This design was run with modified .lib files in place of the original ASAP7 PDK's. Gate delays, capacitances and power were changed (see the excerpt below), so these are not the results of the original ASAP7. The PDK's .lef, .gds and wire RC files are unchanged.

[src/rtl/reg_arb_pkg.sv]
// rtl/reg_arb_pkg.sv - shared types and default sizes for the register write arbiter
//
// Purpose: state encoding for the arbiter FSM and the default parameter
// values used by reg_write_arbiter.
package reg_arb_pkg;

  typedef enum logic [1:0] {
    IDLE  = 2'd0,
    WRITE = 2'd1,
    ACK   = 2'd2
  } arb_state_t;

  localparam int ARB_NREQ = 4;
  localparam int ARB_NREG = 8;
  localparam int ARB_DW   = 8;

endpackage

[src/rtl/rr_pick.sv]
// rtl/rr_pick.sv - combinational round-robin picker
//
// Purpose: returns the first set bit of req, searching upward from ptr and
// wrapping at NREQ.
// Ports:
//   req    - request vector (NREQ bits)
//   ptr    - search start index, must be < NREQ
//   winner - index of the selected requester (0 when any is low)
//   any    - at least one request is set
module rr_pick #(
  parameter int NREQ = 4,
  parameter int IW   = 2
) (
  input  logic [NREQ-1:0] req,
  input  logic [IW-1:0]   ptr,
  output logic [IW-1:0]   winner,
  output logic            any
);

  // One extra bit so ptr + k never overflows before the wrap correction.
  localparam int CW = IW + 1;

  always_comb begin
    logic [CW-1:0] cand;
    cand   = '0;
    winner = '0;
    any    = 1'b0;
    for (int k = 0; k < NREQ; k++) begin
      cand = {1'b0, ptr} + CW'(k);
      if (cand >= CW'(NREQ)) begin
        cand = cand - CW'(NREQ);
      end
      if (!any && req[cand[IW-1:0]]) begin
        any    = 1'b1;
        winner = cand[IW-1:0];
      end
    end
  end

endmodule

[src/rtl/reg_write_arbiter.sv]
// rtl/reg_write_arbiter.sv - round-robin write arbiter in front of a register bank
//
// Purpose: grants one requester at a time, drives a one-hot write enable and
// the shared data bus for one cycle, then acknowledges with a one-cycle gnt.
// Ports:
//   clk, rst - clock, asynchronous active-high reset
//   req      - per-requester level request
//   addr     - per-requester address, requester i at [i*AW +: AW]
//   wdata    - per-requester data, requester i at [i*DW +: DW]
//   gnt      - one-hot, one-cycle write acknowledge
//   err      - pulses with gnt when the granted address is out of range
//   reg_en   - one-hot register write enable (WRITE cycle only)
//   reg_din  - shared register write data, holds outside WRITE
//   busy     - FSM is not in IDLE
module reg_write_arbiter
  import reg_arb_pkg::*;
#(
  parameter int NREQ = ARB_NREQ,
  parameter int NREG = ARB_NREG,
  parameter int DW   = ARB_DW,
  parameter int AW   = $clog2(NREG)
) (
  input  logic               clk,
  input  logic               rst,
  input  logic [NREQ-1:0]    req,
  input  logic [NREQ*AW-1:0] addr,
  input  logic [NREQ*DW-1:0] wdata,
  output logic [NREQ-1:0]    gnt,
  output logic               err,
  output logic [NREG-1:0]    reg_en,
  output logic [DW-1:0]      reg_din,
  output logic               busy
);

  localparam int IW  = $clog2(NREQ);
  localparam int AXW = AW + 1;

  arb_state_t      state, state_nxt;
  logic [IW-1:0]   ptr, ptr_nxt;
  logic [IW-1:0]   win_q, win_nxt;
  logic [AW-1:0]   addr_q, addr_nxt;
  logic [DW-1:0]   data_q, data_nxt;

  logic [NREQ-1:0] gnt_nxt;
  logic            err_nxt;
  logic [NREG-1:0] reg_en_nxt;
  logic [DW-1:0]   reg_din_nxt;
  logic            busy_nxt;

  logic [IW-1:0]   pick;
  logic            any;
  logic [AW-1:0]   pick_addr;
  logic [DW-1:0]   pick_data;
  logic            addr_q_ok;

  rr_pick #(
    .NREQ (NREQ),
    .IW   (IW)
  ) u_pick (
    .req    (req),
    .ptr    (ptr),
    .winner (pick),
    .any    (any)
  );

  // Select the candidate winner's address and data from the flat buses.
  always_comb begin
    pick_addr = '0;
    pick_data = '0;
    for (int i = 0; i < NREQ; i++) begin
      if (pick == IW'(i)) begin
        pick_addr = addr[i*AW +: AW];
        pick_data = wdata[i*DW +: DW];
      end
    end
  end

  // Widened compare so it stays meaningful when NREG is a power of two.
  assign addr_q_ok = ({1'b0, addr_q} < AXW'(NREG));

  always_comb begin
    state_nxt   = state;
    ptr_nxt     = ptr;
    win_nxt     = win_q;
    addr_nxt    = addr_q;
    data_nxt    = data_q;
    gnt_nxt     = '0;
    err_nxt     = 1'b0;
    reg_en_nxt  = '0;
    reg_din_nxt = reg_din;

    case (state)
      IDLE: begin
        if (any) begin
          win_nxt     = pick;
          addr_nxt    = pick_addr;
          data_nxt    = pick_data;
          reg_din_nxt = pick_data;
          // Out-of-range addresses match no bit, leaving reg_en all zero.
          for (int j = 0; j < NREG; j++) begin
            reg_en_nxt[j] = (pick_addr == AW'(j));
          end
          state_nxt = WRITE;
        end
      end
      WRITE: begin
        for (int i = 0; i < NREQ; i++) begin
          gnt_nxt[i] = (win_q == IW'(i));
        end
        err_nxt   = ~addr_q_ok;
        state_nxt = ACK;
      end
      ACK: begin
        ptr_nxt   = (win_q == IW'(NREQ - 1)) ? '0 : win_q + IW'(1);
        state_nxt = IDLE;
      end
      default: begin
        state_nxt = IDLE;
      end
    endcase

    busy_nxt = (state_nxt != IDLE);
  end

  always_ff @(posedge clk or posedge rst) begin
    if (rst) begin
      state   <= IDLE;
      ptr     <= '0;
      win_q   <= '0;
      addr_q  <= '0;
      data_q  <= '0;
      gnt     <= '0;
      err     <= 1'b0;
      reg_en  <= '0;
      reg_din <= '0;
      busy    <= 1'b0;
    end else begin
      state   <= state_nxt;
      ptr     <= ptr_nxt;
      win_q   <= win_nxt;
      addr_q  <= addr_nxt;
      data_q  <= data_nxt;
      gnt     <= gnt_nxt;
      err     <= err_nxt;
      reg_en  <= reg_en_nxt;
      reg_din <= reg_din_nxt;
      busy    <= busy_nxt;
    end
  end

endmodule

[config.mk]
export PLATFORM = asap7
export DESIGN_NAME = reg_write_arbiter
export DESIGN_NICKNAME = d
export VERILOG_FILES = /design/src/rtl/reg_arb_pkg.sv /design/src/rtl/rr_pick.sv /design/src/rtl/reg_write_arbiter.sv
export SDC_FILE = /design/constraint.sdc
export NUM_CORES = 1
export LEC_CHECK = 0
export BUFFER_PORTS_ARGS = -buffer_cell BUFx2_ASAP7_75t_R
export CAP_MARGIN = 20
export CORE_MARGIN = 1
export CORE_UTILIZATION = 45
export CORNER = TC
export CTS_BUF_LIST = BUFx4_ASAP7_75t_R BUFx8_ASAP7_75t_R BUFx16f_ASAP7_75t_R
export DETAILED_ROUTE_END_ITERATION = 7
export GPL_TIMING_DRIVEN = 1
export HOLD_SLACK_MARGIN = 8.0
export PLACE_DENSITY_LB_ADDON = 0.2
export SYNTH_ARGS = -nofsm -noshare
export SYNTH_HDL_FRONTEND = slang
export SYNTH_SLANG_ARGS = --single-unit
export TC_NLDM_LIB_FILES = /design/modified/asap7sc7p5t_AO_RVT_TT_nldm_211120.lib /design/modified/asap7sc7p5t_INVBUF_RVT_TT_nldm_220122.lib /design/modified/asap7sc7p5t_OA_RVT_TT_nldm_211120.lib /design/modified/asap7sc7p5t_SIMPLE_RVT_TT_nldm_211120.lib /design/modified/asap7sc7p5t_SEQ_RVT_TT_nldm_220123.lib
[constraint.sdc]
# times in ps, capacitances in fF
create_clock -name clk -period 240 [get_ports clk]
set_clock_uncertainty 20 [all_clocks]
set_input_delay 72 -clock clk [delete_from_list [all_inputs] [get_ports clk]]
set_output_delay 72 -clock clk [all_outputs]
set_load 2 [all_outputs]
[asap7_excerpts/config.mk]
# Some lines of asap7/config.mk
# A value set with ?= is a default, which the design's own settings replace.
export DONT_USE_CELLS          = *x1p*_ASAP7* *xp*_ASAP7*
export DONT_USE_CELLS          += SDF* ICG*
export IO_PLACER_H             ?= M4
export IO_PLACER_V             ?= M5
export MIN_ROUTING_LAYER       ?= M2
export MIN_CLK_ROUTING_LAYER   ?= M4
export MAX_ROUTING_LAYER       ?= M7
[asap7_excerpts/tech.lef]
# Some lines of asap7/lef/asap7_tech_1x_201209.lef
LAYER M1
  TYPE ROUTING ;
  DIRECTION VERTICAL ;
  PITCH 0.036 ;
  WIDTH 0.018 ;
END M1
LAYER M2
  TYPE ROUTING ;
  DIRECTION HORIZONTAL ;
  WIDTH 0.018 ;
  PITCH 0.045 0.036 ;
END M2
LAYER M3
  TYPE ROUTING ;
  DIRECTION VERTICAL ;
  PITCH 0.036 ;
  WIDTH 0.018 ;
END M3
LAYER M4
  TYPE ROUTING ;
  DIRECTION HORIZONTAL ;
  PITCH 0.048 ;
  WIDTH 0.024 ;
END M4
LAYER M5
  TYPE ROUTING ;
  DIRECTION VERTICAL ;
  PITCH 0.048 ;
  WIDTH 0.024 ;
END M5
LAYER M6
  TYPE ROUTING ;
  DIRECTION HORIZONTAL ;
  PITCH 0.064 ;
  WIDTH 0.032 ;
END M6
LAYER M7
  TYPE ROUTING ;
  DIRECTION VERTICAL ;
  PITCH 0.064 ;
  WIDTH 0.032 ;
  TYPE ROUTING ;
  DIRECTION VERTICAL ;
END M7
# Some lines of asap7/lef/asap7sc7p5t_28_R_1x_220121a.lef
SITE asap7sc7p5t
  CLASS CORE ;
  SIZE 0.054 BY 0.270 ;
END asap7sc7p5t
[asap7_excerpts/setRC.tcl]
# Some lines of asap7/setRC.tcl
# Resistance in kohm and capacitance in fF, per um of wire. Final timing uses extracted values instead.
set_layer_rc -layer M2 -resistance 4.62311E-02 -capacitance 1.84542E-01
set_layer_rc -layer M3 -resistance 3.63251E-02 -capacitance 1.53955E-01
set_layer_rc -layer M4 -resistance 2.03083E-02 -capacitance 1.89434E-01
set_layer_rc -layer M5 -resistance 1.93005E-02 -capacitance 1.71593E-01
set_layer_rc -layer M6 -resistance 1.18619E-02 -capacitance 1.76146E-01
set_layer_rc -layer M7 -resistance 1.25311E-02 -capacitance 1.47030E-01
set_wire_rc -signal -resistance 3.23151E-02 -capacitance 1.73323E-01
set_wire_rc -clock -resistance 5.13971E-02 -capacitance 1.44549E-01
[asap7_excerpts/modified/cells.lib]
/* modified .lib (not the original values) */
/* Excerpt of the modified library that the flow read. Cells: for some kinds of gate, the type with
   the most instances after synthesis of the first run. Some cells of the worst setup path after
   layout of the first run are included. Some of that path's arcs have their delay table, with only
   the index points near the path's slews and loads. Where several tables fit an arc's edges, the
   slowest sets its delay; tables that set no delay on this path are left out. Further tables are
   examples, with their first few index points only. All files have the units and conditions of the
   first. Other cells, attributes and tables are omitted. */
/* /design/modified/asap7sc7p5t_AO_RVT_TT_nldm_211120.lib (modified) */
library (asap7sc7p5t_AO_RVT_TT_nldm_211120) {
  delay_model : table_lookup;
  capacitive_load_unit (1,ff);
  leakage_power_unit : "1pW";
  time_unit : "1ps";
  voltage_unit : "1V";
  nom_voltage : 0.7;
  lu_table_template (delay_template_7x7_x1) {
    variable_1 : input_net_transition;
    variable_2 : total_output_net_capacitance;
  }
  power_lut_template (power_template_7x7_x1) {
    variable_1 : input_transition_time;
    variable_2 : total_output_net_capacitance;
  }
  cell (AO21x1_ASAP7_75t_R) {
    area : 0.08748;
    leakage_power () {
      value : 146.813;
    }
    pin (Y) {
      direction : output;
      function : "(A1 * A2) + (B)";
      internal_power () {
        related_pin : "B";
        when : "(!A1 * !A2)";
        rise_power (power_template_7x7_x1) {
          index_1 ("5, 10");
          index_2 ("0.72, 1.44, 2.88");
          values ( \
            "0.0616539, 0.0641269, 0.0661515", \
            "0.0591163, 0.0614496, 0.0635486" \
          );
        }
      }
    }
    pin (A1) {
      direction : input;
      capacitance : 0.522663;
      rise_capacitance : 0.522663;
      fall_capacitance : 0.51463;
    }
    pin (A2) {
      direction : input;
      capacitance : 0.535819;
      rise_capacitance : 0.535819;
      fall_capacitance : 0.535433;
    }
    pin (B) {
      direction : input;
      capacitance : 0.536493;
      rise_capacitance : 0.530639;
      fall_capacitance : 0.536493;
    }
  }
  cell (AO221x2_ASAP7_75t_R) {
    area : 0.16038;
    pin (Y) {
      direction : output;
      function : "(A1 * A2) + (B1 * B2) + (C)";
      timing () {
        related_pin : "A2";
        timing_sense : positive_unate;
        timing_type : combinational;
        when : "(A1 * B1 * !B2 * !C)";
        cell_fall (delay_template_7x7_x1) {
          index_1 ("10, 20");
          index_2 ("1.44, 2.88, 5.76");
          values ( \
            "37.6566, 41.8624, 48.5329", \
            "39.9108, 44.1187, 50.8385" \
          );
        }
      }
    }
    pin (A1) {
      direction : input;
      capacitance : 0.443069;
      rise_capacitance : 0.436533;
      fall_capacitance : 0.443069;
    }
    pin (A2) {
      direction : input;
      capacitance : 0.410906;
      rise_capacitance : 0.409036;
      fall_capacitance : 0.410906;
    }
    pin (B1) {
      direction : input;
      capacitance : 0.486505;
      rise_capacitance : 0.486328;
      fall_capacitance : 0.486505;
    }
    pin (B2) {
      direction : input;
      capacitance : 0.455633;
      rise_capacitance : 0.455633;
      fall_capacitance : 0.450453;
    }
    pin (C) {
      direction : input;
      capacitance : 0.452406;
      rise_capacitance : 0.446225;
      fall_capacitance : 0.452406;
    }
  }
  cell (AOI221x1_ASAP7_75t_R) {
    area : 0.20412;
    pin (Y) {
      direction : output;
      function : "(!A1 * !B1 * !C) + (!A1 * !B2 * !C) + (!A2 * !B1 * !C) + (!A2 * !B2 * !C)";
      timing () {
        related_pin : "C";
        timing_sense : negative_unate;
        timing_type : combinational;
        when : "(A1 * !A2 * B1 * !B2)";
        cell_fall (delay_template_7x7_x1) {
          index_1 ("10, 20");
          index_2 ("0.72, 1.44, 2.88, 5.76");
          values ( \
            "11.8193, 15.7656, 23.1169, 37.5957", \
            "15.1535, 19.1259, 26.5584, 41.0067" \
          );
        }
      }
    }
    pin (A1) {
      direction : input;
      capacitance : 0.82934;
      rise_capacitance : 0.813636;
      fall_capacitance : 0.82934;
    }
    pin (A2) {
      direction : input;
      capacitance : 0.785334;
      rise_capacitance : 0.77718;
      fall_capacitance : 0.785334;
    }
    pin (B1) {
      direction : input;
      capacitance : 0.829042;
      rise_capacitance : 0.817347;
      fall_capacitance : 0.829042;
    }
    pin (B2) {
      direction : input;
      capacitance : 0.790639;
      rise_capacitance : 0.784806;
      fall_capacitance : 0.790639;
    }
    pin (C) {
      direction : input;
      capacitance : 0.817099;
      rise_capacitance : 0.817099;
      fall_capacitance : 0.816407;
    }
  }
}
/* /design/modified/asap7sc7p5t_INVBUF_RVT_TT_nldm_220122.lib (modified) */
library (asap7sc7p5t_INVBUF_RVT_TT_nldm_211120) {
  lu_table_template (delay_template_7x7_x1) {
    variable_1 : input_net_transition;
    variable_2 : total_output_net_capacitance;
  }
  power_lut_template (power_template_7x7_x1) {
    variable_1 : input_transition_time;
    variable_2 : total_output_net_capacitance;
  }
  cell (BUFx3_ASAP7_75t_R) {
    area : 0.08748;
    leakage_power () {
      value : 257.841;
    }
    pin (Y) {
      direction : output;
      function : "A";
      timing () {
        related_pin : "A";
        timing_sense : positive_unate;
        timing_type : combinational;
        cell_rise (delay_template_7x7_x1) {
          index_1 ("5, 10, 20");
          index_2 ("1.44, 2.88");
          values ( \
            "14.4157, 16.6784", \
            "16.0815, 18.3329", \
            "19.1753, 21.4044" \
          );
        }
      }
    }
    pin (A) {
      direction : input;
      capacitance : 0.755508;
      rise_capacitance : 0.755508;
      fall_capacitance : 0.755479;
    }
  }
  cell (INVx1_ASAP7_75t_R) {
    area : 0.04374;
    leakage_power () {
      value : 81.3425;
    }
    pin (Y) {
      direction : output;
      function : "!A";
      internal_power () {
        related_pin : "A";
        rise_power (power_template_7x7_x1) {
          index_1 ("5, 10, 20");
          index_2 ("0.72, 1.44");
          values ( \
            "0.122792, 0.126005", \
            "0.117399, 0.12043", \
            "0.115509, 0.117425" \
          );
        }
      }
    }
    pin (A) {
      direction : input;
      capacitance : 0.737714;
      rise_capacitance : 0.737714;
      fall_capacitance : 0.73738;
    }
  }
  cell (INVx2_ASAP7_75t_R) {
    area : 0.05832;
    pin (Y) {
      direction : output;
      function : "!A";
      timing () {
        related_pin : "A";
        timing_sense : negative_unate;
        timing_type : combinational;
        cell_rise (delay_template_7x7_x1) {
          index_1 ("20, 40");
          index_2 ("1.44, 2.88");
          values ( \
            "11.8456, 15.8565", \
            "15.9097, 21.4893" \
          );
        }
      }
    }
    pin (A) {
      direction : input;
      capacitance : 1.41944;
      rise_capacitance : 1.41944;
      fall_capacitance : 1.41802;
    }
  }
}
/* /design/modified/asap7sc7p5t_OA_RVT_TT_nldm_211120.lib (modified) */
library (asap7sc7p5t_OA_RVT_TT_nldm_211120) {
  lu_table_template (delay_template_7x7_x1) {
    variable_1 : input_net_transition;
    variable_2 : total_output_net_capacitance;
  }
  cell (OA211x2_ASAP7_75t_R) {
    area : 0.11664;
    leakage_power () {
      value : 131.51;
    }
    pin (Y) {
      direction : output;
      function : "(A1 * B * C) + (A2 * B * C)";
    }
    pin (A1) {
      direction : input;
      capacitance : 0.458806;
      rise_capacitance : 0.454136;
      fall_capacitance : 0.458806;
    }
    pin (A2) {
      direction : input;
      capacitance : 0.485894;
      rise_capacitance : 0.485652;
      fall_capacitance : 0.485894;
    }
    pin (B) {
      direction : input;
      capacitance : 0.370183;
      rise_capacitance : 0.370183;
      fall_capacitance : 0.364296;
    }
    pin (C) {
      direction : input;
      capacitance : 0.380187;
      rise_capacitance : 0.380187;
      fall_capacitance : 0.372105;
    }
  }
  cell (OA21x2_ASAP7_75t_R) {
    area : 0.10206;
    pin (Y) {
      direction : output;
      function : "(A1 * B) + (A2 * B)";
      timing () {
        related_pin : "A1";
        timing_sense : positive_unate;
        timing_type : combinational;
        cell_fall (delay_template_7x7_x1) {
          index_1 ("40, 80");
          index_2 ("11.52, 23.04, 46.08");
          values ( \
            "30.4372, 41.568, 63.7253", \
            "34.8432, 46.03, 68.1934" \
          );
        }
      }
    }
    pin (A1) {
      direction : input;
      capacitance : 0.521403;
      rise_capacitance : 0.514316;
      fall_capacitance : 0.521403;
    }
    pin (A2) {
      direction : input;
      capacitance : 0.549798;
      rise_capacitance : 0.548889;
      fall_capacitance : 0.549798;
    }
    pin (B) {
      direction : input;
      capacitance : 0.538295;
      rise_capacitance : 0.538295;
      fall_capacitance : 0.531204;
    }
  }
}
/* /design/modified/asap7sc7p5t_SIMPLE_RVT_TT_nldm_211120.lib (modified) */
library (asap7sc7p5t_SIMPLE_RVT_TT_nldm_211120) {
  lu_table_template (delay_template_7x7_x1) {
    variable_1 : input_net_transition;
    variable_2 : total_output_net_capacitance;
  }
  cell (AND2x2_ASAP7_75t_R) {
    area : 0.08748;
    leakage_power () {
      value : 229.173;
    }
    pin (Y) {
      direction : output;
      function : "(A * B)";
      timing () {
        related_pin : "B";
        timing_sense : positive_unate;
        timing_type : combinational;
        cell_fall (delay_template_7x7_x1) {
          index_1 ("40, 80");
          index_2 ("1.44, 2.88");
          values ( \
            "21.2745, 23.4816", \
            "27.5528, 29.9041" \
          );
        }
      }
    }
    pin (A) {
      direction : input;
      capacitance : 0.502659;
      rise_capacitance : 0.502659;
      fall_capacitance : 0.488907;
    }
    pin (B) {
      direction : input;
      capacitance : 0.547375;
      rise_capacitance : 0.547066;
      fall_capacitance : 0.547375;
    }
  }
  cell (NAND2x1_ASAP7_75t_R) {
    area : 0.08748;
    leakage_power () {
      value : 102.184;
    }
    pin (Y) {
      direction : output;
      function : "(!A) + (!B)";
      timing () {
        related_pin : "A";
        timing_sense : negative_unate;
        timing_type : combinational;
        cell_rise (delay_template_7x7_x1) {
          index_1 ("5, 10, 20");
          index_2 ("0.72, 1.44, 2.88");
          values ( \
            "7.1602, 9.2055, 13.1947", \
            "8.34382, 10.4563, 14.4322", \
            "10.868, 12.9406, 16.9658" \
          );
        }
      }
    }
    pin (A) {
      direction : input;
      capacitance : 1.0793;
      rise_capacitance : 1.0793;
      fall_capacitance : 1.03983;
    }
    pin (B) {
      direction : input;
      capacitance : 1.07946;
      rise_capacitance : 1.07784;
      fall_capacitance : 1.07946;
    }
  }
  cell (NOR2x1_ASAP7_75t_R) {
    area : 0.08748;
    leakage_power () {
      value : 118.991;
    }
    pin (Y) {
      direction : output;
      function : "(!A * !B)";
      timing () {
        related_pin : "A";
        timing_sense : negative_unate;
        timing_type : combinational;
        cell_rise (delay_template_7x7_x1) {
          index_1 ("5, 10, 20");
          index_2 ("0.72, 1.44, 2.88");
          values ( \
            "8.26157, 10.759, 15.6791", \
            "9.60001, 12.1172, 17.0628", \
            "11.7251, 14.526, 19.4982" \
          );
        }
      }
    }
    pin (A) {
      direction : input;
      capacitance : 1.38188;
      rise_capacitance : 1.32997;
      fall_capacitance : 1.38188;
    }
    pin (B) {
      direction : input;
      capacitance : 1.40371;
      rise_capacitance : 1.40371;
      fall_capacitance : 1.4003;
    }
  }
  cell (OR4x1_ASAP7_75t_R) {
    area : 0.10206;
    leakage_power () {
      value : 143.9;
    }
    pin (Y) {
      direction : output;
      function : "(A) + (B) + (C) + (D)";
      timing () {
        related_pin : "A";
        timing_sense : positive_unate;
        timing_type : combinational;
        cell_rise (delay_template_7x7_x1) {
          index_1 ("5, 10, 20");
          index_2 ("0.72, 1.44");
          values ( \
            "14.1713, 17.3903", \
            "15.951, 19.1547", \
            "19.0116, 22.2173" \
          );
        }
      }
    }
    pin (A) {
      direction : input;
      capacitance : 0.649831;
      rise_capacitance : 0.649831;
      fall_capacitance : 0.645823;
    }
    pin (B) {
      direction : input;
      capacitance : 0.601522;
      rise_capacitance : 0.589771;
      fall_capacitance : 0.601522;
    }
    pin (C) {
      direction : input;
      capacitance : 0.597077;
      rise_capacitance : 0.585362;
      fall_capacitance : 0.597077;
    }
    pin (D) {
      direction : input;
      capacitance : 0.618283;
      rise_capacitance : 0.604723;
      fall_capacitance : 0.618283;
    }
  }
  cell (TIEHIx1_ASAP7_75t_R) {
    area : 0.04374;
    leakage_power () {
      value : 1.13988;
    }
    pin (H) {
      direction : output;
      function : "1";
    }
  }
  cell (XOR2x2_ASAP7_75t_R) {
    area : 0.16038;
    leakage_power () {
      value : 351.764;
    }
    pin (Y) {
      direction : output;
      function : "(A * !B) + (!A * B)";
      timing () {
        related_pin : "A";
        timing_sense : positive_unate;
        timing_type : combinational;
        when : "!B";
        cell_rise (delay_template_7x7_x1) {
          index_1 ("5, 10");
          index_2 ("1.44, 2.88");
          values ( \
            "14.7823, 17.2893", \
            "15.5564, 18.0617" \
          );
        }
      }
    }
    pin (A) {
      direction : input;
      capacitance : 0.994504;
      rise_capacitance : 0.906279;
      fall_capacitance : 0.994504;
    }
    pin (B) {
      direction : input;
      capacitance : 1.04979;
      rise_capacitance : 1.04979;
      fall_capacitance : 1.04148;
    }
  }
}
/* /design/modified/asap7sc7p5t_SEQ_RVT_TT_nldm_220123.lib (modified) */
library (asap7sc7p5t_SEQ_RVT_TT_nldm_220123) {
  lu_table_template (delay_template_7x7) {
    variable_1 : input_net_transition;
    variable_2 : total_output_net_capacitance;
  }
  power_lut_template (passive_power_template_7x1) {
    variable_1 : input_transition_time;
  }
  cell (DFFASRHQNx1_ASAP7_75t_R) {
    area : 0.37908;
    leakage_power () {
      value : 294.326;
    }
    pin (QN) {
      direction : output;
      function : "IQN";
      timing () {
        related_pin : "CLK";
        timing_sense : non_unate;
        timing_type : rising_edge;
        cell_fall (delay_template_7x7) {
          index_1 ("20, 40");
          index_2 ("1.44, 2.88, 5.76");
          values ( \
            "39.8266, 45.5529, 54.0148", \
            "43.3956, 49.1236, 57.5879" \
          );
        }
      }
    }
    pin (CLK) {
      direction : input;
      capacitance : 0.611027;
      rise_capacitance : 0.611027;
      fall_capacitance : 0.608647;
      internal_power () {
        when : "(!D * !RESETN * !SETN * !QN)";
        rise_power (passive_power_template_7x1) {
          index_1 ("5, 10, 20");
          values ( \
            "0.18691, 0.184876, 0.18146" \
          );
        }
      }
    }
    pin (D) {
      direction : input;
      capacitance : 0.741416;
      rise_capacitance : 0.741416;
      fall_capacitance : 0.737557;
    }
    pin (RESETN) {
      direction : input;
      capacitance : 0.976523;
      rise_capacitance : 0.976523;
      fall_capacitance : 0.973268;
    }
    pin (SETN) {
      direction : input;
      capacitance : 1.42487;
      rise_capacitance : 1.42196;
      fall_capacitance : 1.42487;
    }
    ff (IQN,IQNN) {
      clear : "!SETN";
      clocked_on : "CLK";
      next_state : "!D";
      preset : "!RESETN";
    }
  }
}
Results with the modified .lib:
Cells and area after synthesis of the first run, for the excerpt's cell types

Instances and area:

| cell type                     | count | area (um2) |
|---|---|---|
| INVx1                         | 29    | 1.268 |
| DFFASRHQNx1                   | 27    | 10.235 |
| AO21x1                        | 24    | 2.100 |
| AND2x2                        | 14    | 1.225 |
| NOR2x1                        | 11    | 0.962 |
| AO221x2                       | 7     | 1.123 |
| OA211x2                       | 4     | 0.467 |
| NAND2x1                       | 4     | 0.350 |
| OA21x2                        | 3     | 0.306 |
| BUFx3                         | 3     | 0.262 |
| INVx2                         | 3     | 0.175 |
| OR4x1                         | 2     | 0.204 |
| AOI221x1                      | 1     | 0.204 |
| XOR2x2                        | 1     | 0.160 |
| TIEHIx1                       | 1     | 0.044 |
| types not in the excerpt (13) | 40    | 4.782 |
| total                         | 174   | 23.867 |

Cell delays on the worst setup path of the routed design of the first run

Loads are pin plus wire capacitance. Wire resistance can move a delay away from a plain table lookup.

Kind: register -> register
Clock arrival at the launching flip-flop: 53.3 ps

Arcs:

| cell type   | timing arc | transitions | wire delay to the input (ps) | slew at the input (ps) | output load (fF) | arc delay (ps) |
|---|---|---|---|---|---|---|
| DFFASRHQNx1 | CLK->QN    | rise->fall  | 0.0                          | 30.1                   | 2.51             | 45.6 |
| INVx2       | A->Y       | fall->rise  | 0.6                          | 23.1                   | 2.67             | 16.0 |
| AOI221x1    | C->Y       | rise->fall  | 0.3                          | 18.7                   | 2.70             | 25.1 |
| OA21x2      | A1->Y      | fall->fall  | 0.3                          | 48.8                   | 16.46            | 34.4 |
| AND2x2      | B->Y       | fall->fall  | 3.2                          | 40.8                   | 0.58             | 20.1 |
| AO21x1      | B->Y       | fall->fall  | 0.0                          | 5.6                    | 0.91             | 22.0 |
| AO221x2     | A2->Y      | fall->fall  | 0.1                          | 11.4                   | 0.82             | 36.2 |

Arrival time: 257.1 ps
Data required time: 269.4 ps
Path slack: 12.3 ps

Results with the modified .lib:
==> impl_metrics.tcl, run 1 <==
set metrics [dict create \
    min_path_cells 1 \
    synth_cells 174 \
    drv_cap 0 \
    cts_made_buffers 3 \
    fmax_mhz 4392 \
    cts_post_setup_buffers_inserted 0 \
    gr-usage-m3 0.1372 \
    rsz0062_at_grt "false" \
    route.antenna.remaining_nets 0 \
    setup.worst_path.start_class "register" \
    max_slew.worst_pin.slew_ps 93.64 \
    critical_path.max_fanout 19 \
    worst-endpoint-arrival_ps 257 \
    synth_compound_area_frac 0.2443 \
    hp-start "win_q[1]" \
    critPathMaxStageDelay_ps 46 \
    floorplan.rows 26 \
    hold_path_class "register to register" \
    cts-root-buf "BUFx4_ASAP7_75t_R" \
    layout_overhead_on_the_synthesized_area_pct 33.85 \
    cts.hold.buffers_added 0 \
    layout_min_cycle_time_ps 227.7 \
    synth_seq_area_share 0.4288 \
    synth_area_per_cell_um2 0.1372 \
    final_net_count 325 \
    drive_gt1_frac 0.4708 \
    maximum_number_of_pins_on_one_net_before_global_route_repair 28 \
    run_status "complete, no violations" \
    global_route.peak_usage_layer "M3" \
    wire_per_inst_um 1.442 \
    initial_standard_cell_utilization_of_the_core 0.4699 \
    detailed_routed_wire_length_on_m4_um 60 \
    mostFrequentLayoutCell "BUFx2_ASAP7_75t_R" \
    insertedDiodeCount 0 \
    crit_buf_inv 1 \
    core_area_um2 50.80 \
    m2_usage 0.1280 \
    path_clk_slew_ps 30 \
    insertion_delay_ps 53 \
    final_hold_viol_count 0 \
    first_iter_violations 40 \
    grtUsagem4 0.04013 \
    worst-setup-path-type "register to register" \
    groute.usage.overall 0.07013 \
    synth.ff_latch_count 27 \
    numClockSinks 27 \
    setup_viol 0 \
    nFillCells 308 \
    synth.lib_cells_used.distinct 28 \
    cp_data_required_time_ps 269 \
    totalPowerFinal_uw 668.4 \
    placement.cell_area_um2 31.54 \
    timing.critical_path.depth 6 \
    wl_m3_um 218 \
    final_area_um2 31.94 \
    yosys.area_share.adder 0 \
    post_synth_and_or_nand_nor_area_fraction 0.2138 \
    post_synth_instance_area_um2 23.87 \
    dieWidth_um 9.282 \
    grt.overflow.total 0 \
    share_of_the_clock_period_used_by_the_worst_path 0.9488 \
    route.vias.total 1838 \
    power.density_cell_area_mw_per_mm2 20920 \
    worst-r2r-cell-count 6 \
    power_leakage_uw 0.02734 \
    dp_hpwl_um 396.9 \
    die-area_um2 86.16 \
    max_transition_margin 0.7074 \
    layout.cells.most_common_list "BUFx2_ASAP7_75t_R, INVx1_ASAP7_75t_R, DFFASRHQNx1_ASAP7_75t_R, TIEHIx1_ASAP7_75t_R, AO21x1_ASAP7_75t_R" \
    ioPinCount 72 \
    grt_pass1_wl_um 786 \
    via_count_normalized_by_instance_count 5.638 \
    ctsResizeCount 0 \
    cts_tree "done" \
    drc 0 \
    ys_warn_count 1 \
    regToRegStartpoint "ptr[1]" \
    port_buffers 70 \
    largest_family_of_logic_cells_by_synthesized_area "compound AO/OA/AOI/OAI gates" \
    cp-startpoint "ptr[1]" \
    drt_first_pass_iters 4 \
    cts.htree.levels 1 \
    crit_path_top_delay_cell "DFFASRHQNx1_ASAP7_75t_R" \
    synth_xor_xnor_area_share 0.006720 \
    postRouteWirelength_um 470 \
    maxSlewViolCount 0 \
    fp.dieH_um 9.282 \
    end_kind "register" \
    finalWeightedCongestion 0.5200 \
    cts-root-to-sink-buffers 2 \
    worstPathCellList "INVx2, AOI221x1, OA21x2, AND2x2, AO21x1, AO221x2" \
    wl_m2_um 155 \
    vias_in_the_first_global_route 1823 \
    max-vdd-ir-drop_v 0.004995 \
    timing.critical_path.max_delay_family "compound AO/OA/AOI/OAI gates" \
]
## per-layer routing
layer  share of wire  up-vias
M6                 0        0
M2              0.33      936
M3              0.46      122
M1                 -      747
M5             0.074        0
M4              0.13       33
M7                 0        -
## kinds of logic (layout without fill, tap and decap cells)
| logic type | after synthesis | count (layout) |
|---|---|---|
| AND/OR/NAND/NOR | 53 | 53 |
| buffers and inverters | 40 | 114 |
| flip-flops | 27 | 27 |
| AO/OA/AOI/OAI | 51 | 51 |
| other | 2 | 28 |
| XOR/XNOR | 1 | 1 |
## synthesized netlist by cell type
master                   count  area (um2)
OA211x2_ASAP7_75t_R          4      0.4666
AND3x1_ASAP7_75t_R          12       1.050
TIELOx1_ASAP7_75t_R          1     0.04374
NAND2x1_ASAP7_75t_R          4      0.3499
BUFx3_ASAP7_75t_R            3      0.2624
OAI21x1_ASAP7_75t_R          3      0.3499
AO221x1_ASAP7_75t_R          1      0.1458
BUFx2_ASAP7_75t_R            3      0.2187
AO221x2_ASAP7_75t_R          7       1.123
OA21x2_ASAP7_75t_R           3      0.3062
AOI221x1_ASAP7_75t_R         1      0.2041
INVx1_ASAP7_75t_R           29       1.268
OR2x2_ASAP7_75t_R            2      0.1750
AO21x1_ASAP7_75t_R          24       2.100
OA22x2_ASAP7_75t_R           3      0.4374
OR2x4_ASAP7_75t_R            1      0.1166
DFFASRHQNx1_ASAP7_75t_R     27       10.24
AOI21x1_ASAP7_75t_R          1      0.1166
TIEHIx1_ASAP7_75t_R          1     0.04374
OAI22x1_ASAP7_75t_R          3      0.4374
NOR2x1_ASAP7_75t_R          11      0.9623
OR4x1_ASAP7_75t_R            2      0.2041
AO22x2_ASAP7_75t_R           1      0.1458
XOR2x2_ASAP7_75t_R           1      0.1604
AND2x2_ASAP7_75t_R          14       1.225
INVx2_ASAP7_75t_R            3      0.1750
BUFx12f_ASAP7_75t_R          2      0.5249
AND2x4_ASAP7_75t_R           7       1.021
## sequential cells by signal, indices dropped and copies added (netlist names)
name and cells:
busy 1, gnt 4, ptr 2, reg_din 8
reg_en 8, state 2, win_q 2
## where the power goes
part	switching, uW	internal [uW]	total (uW)	leakage, uW
Combinational	231	184	414	0.0223
Sequential	43.9	132	176	0.00442
Clock	46.4	31.9	78.3	0.000602
Total	321	347	668	0.0273
## stage by stage
step | cells | hold WS [ps] | utilization | TNS, ps | setup slack, ps
2_1_floorplan | 200 | 28.93 | - | -36.12 | -5.409
3_3_place_gp | 322 | 31.08 | 0.6208 | -506.2 | -34.36
3_5_place_dp | 322 | 31.54 | 0.6208 | -536.0 | -36.15
4_1_cts | 326 | 27.58 | 0.6289 | 0 | 12.95
5_1_grt | 326 | 28.80 | 0.6289 | 0 | 7.108
6_report | 326 | 26.59 | 0.6289 | 0 | 12.30
## worst paths after layout
path	endpoint	slack [ps]
worst min register to register	gnt[0]	27
worst max-delay path	reg_din[1]	12
max in group asynchronous	win_q[1]	134
worst min-delay path	gnt[0]	27
worst max register to register	reg_din[1]	12
min in group asynchronous	busy	42
## area by class of cell
cell class | instances | area (um2) | area share
tap | 52 | 1.516 | 0.04747
sequential | 27 | 10.24 | 0.3204
tie | 28 | 1.225 | 0.03834
clock buffer | 4 | 0.4082 | 0.01278
multi-input combinational | 105 | 11.15 | 0.3492
inverter | 32 | 1.545 | 0.04838
timing repair buffer | 78 | 5.861 | 0.1835
## worst register-to-register path: stages (launching register included)
cell and delay [ps]:
DFFASRHQNx1_ASAP7_75t_R 46, INVx2_ASAP7_75t_R 17, AOI221x1_ASAP7_75t_R 25, OA21x2_ASAP7_75t_R 35
AND2x2_ASAP7_75t_R 23, AO21x1_ASAP7_75t_R 22, AO221x2_ASAP7_75t_R 36
Power figures use the tool's default switching activity.
==> run 2, diff against run 1 <==
--- a/config.mk
+++ b/config.mk
@@ -5,13 +5,13 @@
 export SDC_FILE = /design/constraint.sdc
 export NUM_CORES = 1
 export LEC_CHECK = 0
-export BUFFER_PORTS_ARGS = -buffer_cell BUFx2_ASAP7_75t_R
 export CAP_MARGIN = 20
 export CORE_MARGIN = 1
-export CORE_UTILIZATION = 45
+export CORE_UTILIZATION = 51
 export CORNER = TC
 export CTS_BUF_LIST = BUFx4_ASAP7_75t_R BUFx8_ASAP7_75t_R BUFx16f_ASAP7_75t_R
 export DETAILED_ROUTE_END_ITERATION = 7
+export DONT_BUFFER_PORTS = 1
 export GPL_TIMING_DRIVEN = 1
 export HOLD_SLACK_MARGIN = 8.0
 export PLACE_DENSITY_LB_ADDON = 0.2
Results with the modified .lib:
==> impl_metrics.tcl, run 2 (synthesized netlist as in run 1, its figures left out) <==
set metrics [dict create \
    max_slew.worst_pin.slew_ps 95.26 \
    cts.htree.levels 1 \
    ioPinCount 72 \
    end_kind "register" \
    setup_viol 0 \
    wire_per_inst_um 1.772 \
    route.vias.total 1586 \
    hp-start "addr[0]" \
    worst-endpoint-arrival_ps 263 \
    cts_post_setup_buffers_inserted 0 \
    placed_cells_incl_taps 246 \
    mostFrequentLayoutCell "INVx1_ASAP7_75t_R" \
    layout.cells.most_common_list "INVx1_ASAP7_75t_R, DFFASRHQNx1_ASAP7_75t_R, TIEHIx1_ASAP7_75t_R" \
    share_of_the_clock_period_used_by_the_worst_path 0.9651 \
    setup.worst_path.start_class "register" \
    cts_tree "done" \
    worstPathCellList "AOI221x1, OA21x2, AND2x2, AO21x1, AO221x2" \
    max-vdd-ir-drop_v 0.003836 \
    drc 0 \
    fp.dieH_um 8.840 \
    cts-root-buf "BUFx4_ASAP7_75t_R" \
    nFillCells 279 \
    worst-setup-path-type "register to register" \
    ctsResizeCount 0 \
    min_path_cells 3 \
    dp_hpwl_um 360.4 \
    maxSlewViolCount 0 \
    power.density_cell_area_mw_per_mm2 22820 \
    critPathMaxStageDelay_ps 53 \
    insertion_delay_ps 54 \
    numClockSinks 27 \
    power_leakage_uw 0.01991 \
    floorplan.rows 25 \
    timing.rr.end "reg_din[3]" \
    drv_cap 0 \
    cts_made_buffers 3 \
    rsz0062_at_grt "false" \
    final_net_count 251 \
    reg2reg_slack_ps 8 \
    layout_overhead_on_the_synthesized_area_pct 10.63 \
    totalPowerFinal_uw 602.5 \
    die-area_um2 78.15 \
    detailed_routed_wire_length_on_m4_um 46 \
    max_transition_margin 0.7023 \
    worst_hold_path.endpoint "reg_en[6]" \
    cts-root-to-sink-buffers 2 \
    cp_data_required_time_ps 271 \
    maximum_number_of_pins_on_one_net_before_global_route_repair 28 \
    first_iter_violations 27 \
    route.antenna.remaining_nets 0 \
    finalWeightedCongestion 0.5126 \
    crit_path_top_delay_cell "DFFASRHQNx1_ASAP7_75t_R" \
    fmax_mhz 4317 \
    worst-r2r-cell-count 5 \
    top_flop_regs "reg_din x8, reg_en x8, gnt x4" \
    core_area_um2 45.93 \
    drive_gt1_frac 0.2750 \
    final_hold_viol_count 0 \
    postRouteWirelength_um 443 \
    finalNonFillerCells 250 \
    dieWidth_um 8.840 \
    drt_first_pass_iters 2 \
    via_count_normalized_by_instance_count 6.344 \
    layout_min_cycle_time_ps 231.6 \
    grt.overflow.total 0 \
    initial_standard_cell_utilization_of_the_core 0.5197 \
    path_clk_slew_ps 31 \
    groute.usage.overall 0.07054 \
    insertedDiodeCount 0 \
    wl_m2_um 142 \
    wl_m3_um 208 \
    cts.hold.buffers_added 0 \
    regToRegStartpoint "ptr[0]" \
    vias_in_the_first_global_route 1624 \
    hold_path_class "primary input to register" \
    port_buffers 0 \
    critical_path.max_fanout 19 \
    run_status "complete, no violations" \
    grt_pass1_wl_um 698 \
]
run 2: cell count changes in the layout (fill, tap and decap cells not counted):
cell               change
BUFx2_ASAP7_75t_R     -70
INVx3_ASAP7_75t_R      +1
BUFx3_ASAP7_75t_R      -4
BUFx4_ASAP7_75t_R      -1
run 2: layout make-up:
class                           count  area (um2)  area share
Inverter                           32       1.545     0.05853
Clock inverter                      1     0.07290    0.002761
Tap cell                           50       1.458     0.05522
Sequential cell                    27       10.24      0.3876
Tie cell                           28       1.225     0.04638
Multi-Input combinational cell    105       11.15      0.4224
Timing Repair Buffer                4      0.4082     0.01546
Clock buffer                        3      0.3062     0.01160
run 2: worst max-delay path by stage:
stage,start,end,depth (start not counted)
finish,ptr[0],reg_din[3],5
global placement,req[3],reg_en[7],6
global route,ptr[0],reg_din[4],5
floorplan,req[1],reg_din[1],8
detailed placement,req[1],reg_din[3],6
CTS,ptr[0],reg_din[3],5
run 2: per-layer routing:
metal | global-route usage | part of all wire
M2 | 0.1233 | 0.32
M3 | 0.1441 | 0.47
M4 | 0.03248 | 0.10
M5 | 0.04632 | 0.10
M6 | 0 | 0
M7 | 0 | 0
run 2: power by group:
group	switching (uW)	leakage [uW]	internal (uW)	total, uW
clock	49.9	0.000573	26.0	75.9
combinational	213	0.0149	137	350
sequential	44.8	0.00442	132	177
run 2: through the flow:
stage	hold WS (ps)	setup slack (ps)	setup TNS [ps]	area [um2]	utilization
5_1_grt	13.89	2.963	0	26.40	0.5749
4_1_cts	14.65	9.768	0	26.40	0.5749
3_5_place_dp	31.67	-1.630	-11.49	26.03	0.5667
2_1_floorplan	28.93	-5.409	-36.12	25.22	-
6_report	15.14	8.373	0	26.40	0.5749
3_3_place_gp	30.37	-0.3852	-0.3852	26.03	0.5667
run 2: worst max-delay path, delay by kind of cell (launching register included):
kind,cells,cell delay [ps]
DFF,1,53
and+or+nand+nor,1,20
AOI/OAI and AO/OA,4,130
==> run 3, diff against run 2 <==
--- a/config.mk
+++ b/config.mk
@@ -15,6 +15,7 @@
 export GPL_TIMING_DRIVEN = 1
 export HOLD_SLACK_MARGIN = 8.0
 export PLACE_DENSITY_LB_ADDON = 0.2
+export SLEW_MARGIN = 40
 export SYNTH_ARGS = -nofsm -noshare
 export SYNTH_HDL_FRONTEND = slang
 export SYNTH_SLANG_ARGS = --single-unit
==> constraint.sdc (replaced) <==
# times in ps, capacitances in fF
create_clock -name clk -period 240 [get_ports clk]
set_clock_uncertainty 20 [all_clocks]
set_input_delay 48 -clock clk [delete_from_list [all_inputs] [get_ports clk]]
set_output_delay 48 -clock clk [all_outputs]
set_load 2 [all_outputs]
Results with the modified .lib:
==> impl_metrics.tcl, run 3 (synthesized netlist as in run 1, its figures left out) <==
set metrics [dict create \
    run_status "complete, no violations" \
    worst-r2r-cell-count 5 \
    route.antenna.remaining_nets 0 \
    first_iter_violations 29 \
    via_count_normalized_by_instance_count 6.059 \
    layout.cells.most_common_list "INVx1_ASAP7_75t_R, DFFASRHQNx1_ASAP7_75t_R, TIEHIx1_ASAP7_75t_R" \
    groute.usage.overall 0.07123 \
    finalWeightedCongestion 0.5115 \
    final_net_count 273 \
    path_clk_slew_ps 29 \
    maxSlewViolCount 0 \
    share_of_the_clock_period_used_by_the_worst_path 0.9853 \
    detailed_routed_wire_length_on_m4_um 59 \
    die-area_um2 78.15 \
    max-vdd-ir-drop_v 0.004508 \
    wl_m2_um 140 \
    dieWidth_um 8.840 \
    mostFrequentLayoutCell "INVx1_ASAP7_75t_R" \
    dp_hpwl_um 365.1 \
    max_transition_margin 0.7081 \
    route.vias.total 1648 \
    critical_path.max_fanout 19 \
    drive_gt1_frac 0.3423 \
    cts.htree.levels 1 \
    setup_viol 0 \
    worst-endpoint-arrival_ps 265 \
    top_flop_regs "reg_din x8, reg_en x8, gnt x4" \
    nFillCells 261 \
    layout_min_cycle_time_ps 236.5 \
    layout_overhead_on_the_synthesized_area_pct 16.80 \
    insertedDiodeCount 0 \
    worst-setup-path-type "register to register" \
    min_path_cells 2 \
    cp_data_required_time_ps 269 \
    cts_post_setup_buffers_inserted 0 \
    drc 0 \
    placement.cell_area_um2 25.86 \
    cts-root-buf "BUFx4_ASAP7_75t_R" \
    postRouteWirelength_um 446 \
    floorplan.rows 25 \
    register_area_um2 10.24 \
    finalWorstSetupSlack_ps 3.522 \
    max_slew.worst_pin.slew_ps 93.40 \
    core_area_um2 45.93 \
    cts.hold.buffers_added 19 \
    end_kind "register" \
    rsz0062_at_grt "false" \
    final_hold_viol_count 0 \
    totalPowerFinal_uw 613.3 \
    reg2reg_slack_ps 4 \
    hold_path_class "primary input to register" \
    setup.worst_path.start_class "register" \
    insertion_delay_ps 53 \
    drt_first_pass_iters 2 \
    fmax_mhz 4229 \
    initial_standard_cell_utilization_of_the_core 0.5197 \
    power_leakage_uw 0.02155 \
    wl_m3_um 214 \
    cts_made_buffers 3 \
    finalSetupTns_ps 0 \
    cts_tree "done" \
    power.density_cell_area_mw_per_mm2 22000 \
    final_area_um2 27.88 \
    footprint_of_the_multi_input_gates_um2 11.10 \
    ioPinCount 72 \
    numClockSinks 27 \
    ctsResizeCount 0 \
    drv_cap 0 \
    dp_slack_ps 2.780 \
    grt.overflow.total 0 \
    cts-root-to-sink-buffers 2 \
    fp.dieH_um 8.840 \
    grt_pass1_wl_um 723 \
    vias_in_the_first_global_route 1678 \
    maximum_number_of_pins_on_one_net_before_global_route_repair 28 \
    port_buffers 0 \
    wire_per_inst_um 1.640 \
]
==> run 3: cell count changes in the layout (fill, tap and decap cells not counted) <==
cell                previous run  this run
NOR2x1_ASAP7_75t_R            10        11
INVx2_ASAP7_75t_R              1         3
INVx3_ASAP7_75t_R              2         0
INVx8_ASAP7_75t_R              1         0
BUFx4_ASAP7_75t_R              3         4
BUFx2_ASAP7_75t_R              0        22
NOR2x2_ASAP7_75t_R             1         0
==> run 3: layout make-up <==
type / count / area share
clock buffer: 4 / 0.01464
inverter: 32 / 0.05178
multi-input combinational: 105 / 0.3980
sequential: 27 / 0.3672
tap: 50 / 0.05230
tie: 28 / 0.04393
timing repair buffer: 26 / 0.07218
==> run 3: worst paths after layout <==
| kind | startpoint | endpoint |
|---|---|---|
| worst min-delay path | wdata[19] | reg_din[3] |
| worst max register to register | ptr[0] | reg_din[4] |
| min in group asynchronous | rst | gnt[2] |
| worst max-delay path | ptr[0] | reg_din[4] |
| max in group asynchronous | rst | reg_din[3] |
| worst min register to register | win_q[1] | gnt[1] |
==> run 3: metrics by stage <==
stage          utilization  instances  hold slack (ps)
4_1_cts             0.6022        269            8.167
3_5_place_dp        0.5632        246            30.65
3_3_place_gp        0.5632        246            30.62
5_1_grt             0.6070        272            8.239
2_1_floorplan            -        200            28.93
6_report            0.6070        272            8.377
==> run 3: critical path, stage by stage, from the launching register on <==
cell	delay, ps
DFFASRHQNx1_ASAP7_75t_R	53
AOI221x1_ASAP7_75t_R	41
OA21x2_ASAP7_75t_R	35
AND2x2_ASAP7_75t_R	20
AO21x1_ASAP7_75t_R	21
AO221x2_ASAP7_75t_R	36
==> run 3: power breakdown <==
group          switching (uW)  internal, uW  total (uW)
clock                    45.2          31.9        77.0
combinational             213           147         360
sequential               44.7           132         176
==> run 3: layer usage <==
metal / track usage / part of all wire / up-vias
M1: - / - / 643
M4: 0.04153 / 0.13 / 29
M2: 0.1240 / 0.31 / 847
M7: 0 / 0 / -
M3: 0.1498 / 0.48 / 129
M6: 0 / 0 / 0
M5: 0.03237 / 0.070 / 0
